<file path="src/rtl/sample_sequencer.sv">
// Sample sequencer: latches ADC samples, launches the IIR filter, collects its
// result and hands it to the PWM duty register at the next period boundary.
module sample_sequencer #(
    parameter int unsigned N       = 10,
    parameter int unsigned TIMEOUT = 64,
    parameter int unsigned OVR_W   = 8
) (
    input  logic             clk,
    input  logic             reset,
    input  logic [N-1:0]     adc_data,
    input  logic             adc_valid,
    output logic [N-1:0]     x_n,
    output logic [N-1:0]     x_n1,
    output logic [N-1:0]     y_n1,
    output logic             filt_start,
    input  logic             filt_done,
    input  logic [N-1:0]     filt_y,
    input  logic             pwm_period_end,
    output logic [N-1:0]     duty_val,
    output logic             busy,
    output logic             overrun,
    output logic [OVR_W-1:0] overrun_cnt,
    output logic             timeout_err
);

    localparam int unsigned    CW   = (TIMEOUT > 1) ? $clog2(TIMEOUT) : 1;
    localparam logic [N-1:0]   MID  = {1'b1, {(N-1){1'b0}}};
    localparam logic [CW-1:0]  LAST = CW'(TIMEOUT - 1);

    typedef enum logic [1:0] {
        IDLE,
        LAUNCH,
        WAIT
    } state_t;

    state_t        state;
    logic [CW-1:0] wait_cnt;
    logic [N-1:0]  pend;
    logic          pend_v;
    logic          result_take;
    logic          sample_drop;

    // Decoded from the current state, so a strobe on the WAIT exit edge is
    // still treated as arriving while busy.
    always_comb begin
        result_take = 1'b0;
        sample_drop = 1'b0;
        if (state == WAIT && filt_done)
            result_take = 1'b1;
        if (state != IDLE && adc_valid)
            sample_drop = 1'b1;
    end

    always_ff @(posedge clk) begin
        if (reset) begin
            state       <= IDLE;
            busy        <= 1'b0;
            filt_start  <= 1'b0;
            wait_cnt    <= '0;
            x_n         <= MID;
            x_n1        <= MID;
            y_n1        <= MID;
            timeout_err <= 1'b0;
        end else begin
            filt_start <= 1'b0;
            case (state)
                IDLE: begin
                    if (adc_valid) begin
                        x_n        <= adc_data;
                        x_n1       <= x_n;
                        state      <= LAUNCH;
                        busy       <= 1'b1;
                        filt_start <= 1'b1;
                    end
                end
                LAUNCH: begin
                    state    <= WAIT;
                    wait_cnt <= '0;
                end
                WAIT: begin
                    if (filt_done) begin
                        y_n1  <= filt_y;
                        state <= IDLE;
                        busy  <= 1'b0;
                    end else if (wait_cnt == LAST) begin
                        timeout_err <= 1'b1;
                        state       <= IDLE;
                        busy        <= 1'b0;
                    end else begin
                        wait_cnt <= wait_cnt + 1'b1;
                    end
                end
                default: begin
                    state <= IDLE;
                    busy  <= 1'b0;
                end
            endcase
        end
    end

    always_ff @(posedge clk) begin
        if (reset) begin
            overrun     <= 1'b0;
            overrun_cnt <= '0;
        end else if (sample_drop) begin
            overrun <= 1'b1;
            if (overrun_cnt != '1)
                overrun_cnt <= overrun_cnt + 1'b1;
        end
    end

    // A result coinciding with the period boundary bypasses the pending slot.
    always_ff @(posedge clk) begin
        if (reset) begin
            pend     <= MID;
            pend_v   <= 1'b0;
            duty_val <= MID;
        end else if (result_take) begin
            pend <= filt_y;
            if (pwm_period_end) begin
                duty_val <= filt_y;
                pend_v   <= 1'b0;
            end else begin
                pend_v <= 1'b1;
            end
        end else if (pwm_period_end && pend_v) begin
            duty_val <= pend;
            pend_v   <= 1'b0;
        end
    end

endmodule

</file>
<file path="config.mk">
export PLATFORM = asap7
export DESIGN_NAME = sample_sequencer
export DESIGN_NICKNAME = d
export VERILOG_FILES = /design/src/rtl/sample_sequencer.sv
export SDC_FILE = /design/constraint.sdc
export NUM_CORES = 1
export LEC_CHECK = 0
export BUFFER_PORTS_ARGS = -buffer_cell BUFx3_ASAP7_75t_R
export CAP_MARGIN = 20
export CORE_MARGIN = 1
export CORE_UTILIZATION = 49
export CORNER = WC
export DETAILED_ROUTE_END_ITERATION = 8
export HOLD_SLACK_MARGIN = 10.0
export PLACE_DENSITY = 0.86
export SYNTH_ARGS = -nofsm -noshare
export SYNTH_HDL_FRONTEND = slang
export SYNTH_SLANG_ARGS = --single-unit
</file>
<file path="constraint.sdc">
# times in ps, capacitances in fF
create_clock -name clk -period 320 [get_ports clk]
set_input_delay 32 -clock clk [delete_from_list [all_inputs] [get_ports clk]]
set_output_delay 32 -clock clk [all_outputs]
set_load 1 [all_outputs]
</file>
### Word-level counts from Yosys, hierarchy flattened

Index checks and enable logic that the tools add are counted.

| word-level totals | value |
|---|---|
| memory bits (writable) | 0 |
| ROM bits | 0 |
| memories kept | 0 |
| latch bits | 0 |
| flip-flop bits (word level) | 71 |

| operators by class | value |
|---|---|
| bitwise operators | 3 |
| multiply operators | 0 |
| div/mod/pow operators | 0 |
| magnitude comparators | 0 |
| shift-type cells | 0 |
| reductions and logical operators | 16 |
| multiplexer cells | 20 |
| equality and inequality tests | 9 |
| add/sub/neg operators | 2 |

Operators with widths:

| cell | number |
|---|---|
| 10-bit two-way mux | 3 |
| 6-bit two-way mux | 2 |
| 6-bit case mux with 2 select lines | 1 |
| 2-bit AND reduction | 5 |
| 1-bit two-way mux | 9 |
| 3-bit AND reduction | 3 |
| 8-bit by 1-bit adder with 8-bit output (second input constant) | 1 |
| 2-bit inequality test (second input constant) | 4 |
| 8-bit inequality test (second input constant) | 1 |
| 6-bit by 1-bit adder with 6-bit output (second input constant) | 1 |
| 6-bit == test (second input constant) | 1 |
| 2-bit two-way mux | 3 |
| 2-bit case mux with 3 select lines | 1 |
| 2-bit nonzero test | 3 |
| 1-bit logical AND | 3 |
| 3-bit by 2-bit inequality test with 1-bit output (second input constant) | 1 |
| 1-bit NOT | 3 |
| 1-bit case mux with 3 select lines | 1 |
| 2-bit by 1-bit == test with 1-bit output (second input constant) | 1 |
| 2-bit == test (second input constant) | 1 |
| 2-bit logical NOT | 1 |
| 2-bit OR reduction | 1 |

### Longest topological paths before layout

Gate-level depths: netlist (run 1).

| depth | value |
|---|---|
| word-level depth | 5 |
| depth in mapped cells | 6 |
| gate-level depth less buffers | 4 |

### Worst setup path before layout (run 1)

No wires, ideal clock.

| timing path | value |
|---|---|
| kind | register -> register |
| from | register overrun_cnt[0] |
| to | register overrun_cnt[1] |
| stages on the path, launching flop included | 6 |
| clock period less this slack | 370.5 ps |
| data required time | 290.9 ps |
| slack | -50.5 ps |
| arrival time | 341.4 ps |
| cell sequence | DFFHQNx1 OR5x1 OA211x2 BUFx6f NAND3x2 AND3x2 |

| on the way | value |
|---|---|
| word-level cells in the longest chain between the ends | 2 |
| elaborated cells on any way between the ends | 3 |

Ends and longest elaborated chain:

| what | RTL line | RTL |
|---|---|---|
| from (decl) | 22 | `output logic [OVR_W-1:0] overrun_cnt,` |
| from (signal assigned) | 108 | `overrun_cnt <= overrun_cnt + 1'b1;` |
| branches (longest 2 deep; another with 8-bit by 1-bit adder with 8-bit output) | n/a |  |

Parallel ways; which one is timed is not known.
A chain may end at the register's enable or synchronous reset.

### Final worst setup path (run 1)

| timing path | value |
|---|---|
| from | register overrun_cnt[4] |
| to | register overrun_cnt[7] |

Same word-level chain as after synthesis.

==> flow_metrics.env, run 1 <==
export IMPL_status="finished with violations"
export IMPL_violations="negative setup slack"
export IMPL_h_tree_depth=3
export IMPL_die_w_um=11.33
export IMPL_grt_pass1_vias=3239
export IMPL_syn_area_per_cell_um2=0.1198
export IMPL_dp_hpwl_um=611.4
export IMPL_synth_area_um2=42.65
export IMPL_core_area_um2=85.26
export IMPL_io_buffer_count=76
export IMPL_die_h_um=11.33
export IMPL_final_nets=502
export IMPL_cts_root_buffer="BUFx2"
export IMPL_synth_area_leader_cell="DFFHQNx1"
export IMPL_via_count=3357
export IMPL_yosys_warnings=1
export IMPL_critPathRequiredTime_ps=388
export IMPL_drv_cap=0
export IMPL_final_setup_worst_slack_ps=-28.32
export IMPL_slew_headroom_pct=55.80
export IMPL_initial_core_util_pct=50.02
export IMPL_critPathKind="reg -> reg"
export IMPL_dr_first_iter_drc_count=82
export IMPL_syn_nets=381
export IMPL_placed_cells=491
export IMPL_finalCriticalPeriod_ps=348.3
export IMPL_gp_congestion=0.5220
export IMPL_endpoint_kind="flip-flop"
export IMPL_power_density_nw_per_um2=7217
export IMPL_worst_pin_slew_ps=141.4
export IMPL_rows=34
export IMPL_max_freq_ghz=2.871
export IMPL_num_antenna_cells=0
export IMPL_arrival_ps=416
export IMPL_instances_no_fill=550
export IMPL_grt_max_degree=30
export IMPL_leakage_nw=830.4
export IMPL_startpoint_type="flip-flop"
export IMPL_final_hold_viol_count=0
export IMPL_ant_nets=0
export IMPL_io_pins=77
export IMPL_clk_path_buf_depth=2
export IMPL_setup_violations=22
export IMPL_async_flop_share_pct=0
export IMPL_via_per_inst=6.104
export IMPL_fin_crit_sh_pct=108.9
export IMPL_clk_latency_ps=91
export IMPL_placed_area_um2=51.00
export IMPL_synthCells=356
export IMPL_peakVddDrop_v=0.002532
export IMPL_tritoncts="built"
export IMPL_drive_above_1_share_pct=54.15
export IMPL_ys_seq_elements=61
export IMPL_overflow=0
export IMPL_grt_usage_pct=8.173
export IMPL_drt_wl_total_um=869
export IMPL_crit_fanout=3
export IMPL_drcViolationCount=0
export IMPL_clk_pin_slew_worst_paths_ps=46
export IMPL_die_area_um2=128.3
export IMPL_hold_path_class="in -> reg"
export IMPL_synth_seq_area_share_pct=41.71
export IMPL_synth_top_cell_area_share_pct=41.71
export IMPL_fill_cells=415
export IMPL_detail_route_wl_per_cell_um=1.580
export IMPL_fin_area_um2=56.67
export IMPL_drtPass1Iterations=3
export IMPL_synth_area_top_cells="DFFHQNx1 (42%), OA211x2 (8.5%), INVx1 (7.5%)"
export IMPL_clock_sinks=61
export IMPL_utilization_pct=66.47
export IMPL_synthToLayoutAreaGrowth_pct=32.89
export IMPL_ys_flop_type="DFFHQNx1"
export IMPL_netlist_cell_type_count=31
export IMPL_finClkSkew_ps=10.55
export IMPL_grt_setup_unrepaired="true"
export IMPL_drv_slew=0
export IMPL_grt_pass1_wl_um=1354
export IMPL_cts_buffers=9
[routing by layer]
metal | up-vias | GRT usage [%] | routed length (µm)
M4 | 52 | 3.116 | 84
M7 | - | 0 | 0
M1 | 1375 | - | -
M3 | 177 | 17.25 | 432
M6 | 0 | 0 | 0
M5 | 0 | 2.931 | 41
M2 | 1753 | 16.49 | 311
[where the power goes]
group / internal [mW] / total [mW] / switching (mW)
Sequential: 0.188 / 0.192 / 0.00355
Combinational: 0.0430 / 0.0774 / 0.0337
Clock: 0.0770 / 0.140 / 0.0629
Total: 0.308 / 0.409 / 0.100
[critical path, stage by stage (launching register included)]
cell	delay (ps)
DFFHQNx1	87
OR5x1	81
BUFx3	33
OR4x1	67
OA21x2	45
NOR2x1	14
[per-stage QoR]
step                      hold WS [ps]  setup TNS, ps  setup slack [ps]  power, mW
after floorplan                  45.22         -376.2            -50.37     0.2505
after global placement           66.36         -248.2            -18.77     0.2653
after detailed placement         66.93         -384.2            -22.53     0.2663
after CTS                        12.14         -263.7            -29.89     0.4078
after global routing             16.04         -512.4            -37.16     0.4206
final                            21.74         -264.1            -28.32     0.4090
[synth_stat cells (2+ instances only)]
cell type / count
AND4x1: 15
BUFx3: 3
AO21x1: 19
INVx2: 2
AND2x2: 16
DFFHQNx1: 61
OA21x2: 3
INVx1: 73
BUFx2: 42
NAND2x1: 11
OAI21x1: 6
OR3x1: 5
OR4x1: 5
AOI21x1: 15
AND3x1: 5
OA211x2: 31
OR2x2: 24
NOR2x1: 5
OR5x1: 3
[layout make-up]
cell class              instances  area [µm²]  share of cell area [%]
well taps                      68       1.983                   3.499
multi-input cells             176       18.78                   33.14
repair buffers                154       12.90                   22.77
inverters                      75       3.383                   5.969
flip-flops and latches         61       17.79                   31.39
clock inverters                 1     0.07290                  0.1286
clock buffers                  15       1.764                   3.113
[cells in the final DEF (no fill, tap or decap), drive strengths merged]
master / n
AOI221: 1
OA31: 1
BUF: 169
OR2: 25
AO221: 1
XNOR2: 1
OA21: 3
NAND3: 1
NAND2: 12
AO31: 1
AND2: 16
AO21: 19
AND4: 15
NOR2: 5
OA211: 31
AND3: 7
NOR3: 1
OR4: 6
DFFHQN: 61
OR5: 3
OAI21: 6
INV: 76
AOI21: 15
AO32: 1
OR3: 5
[timing repair]
action / in CTS / in global routing
endpoints found under the setup margin: 35 / 53
setup buffers: 8 / 5
pin swaps: 13 / 9
hold buffers: 27 / 1
hold endpoints to repair: 20 / 1
gates cloned: 1 / 2
resized for setup: 9 / 8
[cells by family (layout without fill, tap and decap cells)]
group	count (synthesis)	after routing	synth area share, %
buffers and inverters	121	245	15.90
AND/OR/NAND/NOR	94	96	20.99
AO/OA/AOI/OAI	79	79	20.99
flip-flops	61	61	41.71
XOR/XNOR	1	1	0.4103
[state kept, by name, summed over array words and instances, names as in the netlist]
name and flops:
overrun 1, overrun_cnt 8, pend 1, state 2, wait_cnt 6, pend_v 1
x_n1 10, y_n1 9, filt_start 1, timeout_err 1, busy 1, x_n 10
duty_val 10
[path summary, 6_finish.rpt]
| check | from | endpoint | slack (ps) | depth (start not counted) |
|---|---|---|---|---|
| setup reg to reg | overrun_cnt[4] | overrun_cnt[7] | -28 | 5 |
| setup / recovery | overrun_cnt[4] | overrun_cnt[7] | -28 | 5 |
| hold / removal | reset | overrun_cnt[7] | 22 | 4 |
| hold reg to reg | timeout_err | timeout_err | 78 | 1 |
No activity file was read; power rests on OpenSTA's default activity.
==> run 2, diff against run 1 <==
--- a/config.mk
+++ b/config.mk
@@ -7,11 +7,11 @@
 export LEC_CHECK = 0
 export BUFFER_PORTS_ARGS = -buffer_cell BUFx3_ASAP7_75t_R
 export CAP_MARGIN = 20
+export CORE_ASPECT_RATIO = 1.4
 export CORE_MARGIN = 1
 export CORE_UTILIZATION = 49
 export CORNER = WC
 export DETAILED_ROUTE_END_ITERATION = 8
-export HOLD_SLACK_MARGIN = 10.0
 export PLACE_DENSITY = 0.86
 export SYNTH_ARGS = -nofsm -noshare
 export SYNTH_HDL_FRONTEND = slang
==> run 2 against run 1 <==
Register-to-register slack gained 11 ps. Clock skew shrank 5.0 ps. Sequential power is essentially flat. Routed wire length shrank 3.9%. First-iteration DRC count shrank 15%. The flow still finishes with violations (negative setup slack). Flip-flop and latch count is the same. Combinational power shrank 7.2%.
==> flow_metrics.env, run 2 (synthesis results as in run 1) <==
export IMPL_grtUsagem3_pct=17.91
export IMPL_final_hold_viol_count=0
export IMPL_critPathRequiredTime_ps=391
export IMPL_cts_root_buffer="BUFx4"
export IMPL_power_total_uw=379.2
export IMPL_violations="negative setup slack"
export IMPL_final_setup_worst_slack_ps=-17.31
export IMPL_layout_commonest_cell="BUFx3"
export IMPL_grt_max_degree=26
export IMPL_max_freq_ghz=2.965
export IMPL_rr_endpoint="overrun_cnt[3]"
export IMPL_grt_pass1_vias=3202
export IMPL_die_h_um=13.04
export IMPL_largestRegisters="duty_val x10, x_n1 x10, x_n x10"
export IMPL_h_tree_depth=3
export IMPL_hold_path_class="in -> reg"
export IMPL_r2r_setup_slack_ps=-17
export IMPL_overflow=0
export IMPL_layout_common_cells="BUFx3 (83), INVx1 (69), DFFHQNx1 (61)"
export IMPL_critPathKind="reg -> reg"
export IMPL_via_per_inst=5.979
export IMPL_startpoint_type="flip-flop"
export IMPL_num_antenna_cells=0
export IMPL_slew_headroom_pct=60.96
export IMPL_drt_wl_total_um=835
export IMPL_grt_usage_pct=8.206
export IMPL_die_area_um2=128.9
export IMPL_worst_pin_slew_ps=124.9
export IMPL_min_from="adc_data[9]"
export IMPL_core_area_um2=84.56
export IMPL_slowest_stage="OR5x1"
export IMPL_io_buffer_count=76
export IMPL_status="finished with violations"
export IMPL_finClkSkew_ps=5.543
export IMPL_placed_cells=496
export IMPL_drcViolationCount=0
export IMPL_placed_area_um2=50.88
export IMPL_critical_path_max_stage_delay_ps=87
export IMPL_top_usage_layer="M3"
export IMPL_peakVddDrop_v=0.002431
export IMPL_dr_first_iter_drc_count=70
export IMPL_instances_no_fill=528
export IMPL_grt_setup_unrepaired="true"
export IMPL_cts_buffers=9
export IMPL_arrival_ps=409
export IMPL_die_w_um=9.884
export IMPL_fin_area_um2=54.15
export IMPL_rows=40
export IMPL_critPathTopFamily="simple AND/OR/NAND/NOR gates"
export IMPL_via_count=3157
export IMPL_setup_violations=7
export IMPL_hold_end="x_n[9]"
export IMPL_drv_cap=0
export IMPL_tritoncts="built"
export IMPL_leakage_nw=779.0
export IMPL_detail_route_wl_per_cell_um=1.581
export IMPL_fin_crit_sh_pct=105.4
export IMPL_initial_core_util_pct=50.43
export IMPL_min_path_cells=3
export IMPL_final_nets=469
export IMPL_crit_fanout=7
export IMPL_ant_nets=0
export IMPL_grt_use_m2_pct=14.81
export IMPL_endpoint_kind="flip-flop"
export IMPL_drv_slew=0
export IMPL_place_ws_ps=-27.13
export IMPL_m4_usage_pct=3.234
export IMPL_r2r_worst_path_cells=4
export IMPL_drtPass1Iterations=3
export IMPL_clk_pin_slew_worst_paths_ps=30
export IMPL_dp_hpwl_um=619.7
export IMPL_clk_path_buf_depth=2
export IMPL_power_density_nw_per_um2=7003
export IMPL_synthToLayoutAreaGrowth_pct=26.97
export IMPL_io_pins=77
export IMPL_grt_pass1_wl_um=1365
export IMPL_r2r_start="overrun_cnt[0]"
export IMPL_drive_above_1_share_pct=50.67
export IMPL_clock_sinks=61
export IMPL_path_buf_inv=0
export IMPL_gp_congestion=0.5413
export IMPL_finalCriticalPeriod_ps=337.3
export IMPL_crit_path_cell_trace="OR5x1, OA211x2, NAND2x1, AND3x1"
export IMPL_clk_latency_ps=88
export IMPL_fin_setup_tns_ps=-73.06
-- run 2: changes by cell type in the layout (fill, tap and decap cells not counted) --
cell,delta
BUFx4,+9
BUFx4f,+1
BUFx24,-1
BUFx6f,+1
BUFx3,-7
INVx2,-1
NAND2x2,-1
INVx4,+1
BUFx2,-34
BUFx10,-2
-- run 2: how the worst max path moves through the flow --
stage | endpoint | from | cells past startpoint
after global routing | overrun_cnt[3] | overrun_cnt[0] | 4
after global placement | overrun_cnt[1] | overrun_cnt[4] | 4
final | overrun_cnt[3] | overrun_cnt[0] | 4
after CTS | overrun_cnt[1] | overrun_cnt[0] | 4
after floorplan | overrun_cnt[1] | overrun_cnt[0] | 5
after detailed placement | overrun_cnt[1] | overrun_cnt[4] | 4
-- run 2: tightest hold or removal path: stages --
cell and delay [ps]:
BUFx3 17, OR3x1 19, AO21x1 25
-- run 2: report_power, final --
| group | internal (mW) | total, mW | switching (mW) | leakage [nW] |
|---|---|---|---|---|
| combinational | 0.0393 | 0.0718 | 0.0320 | 593 |
| sequential | 0.189 | 0.192 | 0.00324 | 164 |
| clock | 0.0563 | 0.115 | 0.0586 | 22.5 |
| total | 0.285 | 0.379 | 0.0938 | 779 |
-- run 2: final cells by class --
class                      instances  area (µm²)
multi-input combinational        175       18.63
sequential                        61       17.79
timing repair buffer             122       10.54
clock buffer                      14       1.371
inverter                          75       3.412
fill                             438       30.41
clock inverter                     1     0.07290
tap                               80       2.333
-- run 2: metal layers --
layer | vias to the layer above | part of all wire (%) | routed length (µm)
M2 | 1614 | 34 | 280
M3 | 178 | 52 | 433
M7 | - | 0 | 0
M4 | 58 | 7.9 | 66
M6 | 0 | 0 | 0
M5 | 0 | 6.5 | 54
M1 | 1307 | - | -
-- run 2: repair_timing --
| item | 4_1_cts | 5_1_grt |
|---|---|---|
| hold endpoints to repair | 17 | 0 |
| setup buffers | 4 | 0 |
| gates cloned | 1 | 0 |
| pin swaps | 11 | 6 |
| gates resized for setup | 6 | 7 |
| endpoints found under the setup margin | 50 | 32 |
| hold buffers | 12 | 0 |
-- run 2: per-stage QoR --
step           utilization [%]  hold WS (ps)
5_1_grt                  64.03         4.236
3_5_place_dp             60.17         79.90
3_3_place_gp             60.17         79.31
2_1_floorplan                -         45.22
4_1_cts                  63.86         5.115
6_report                 64.03         7.964
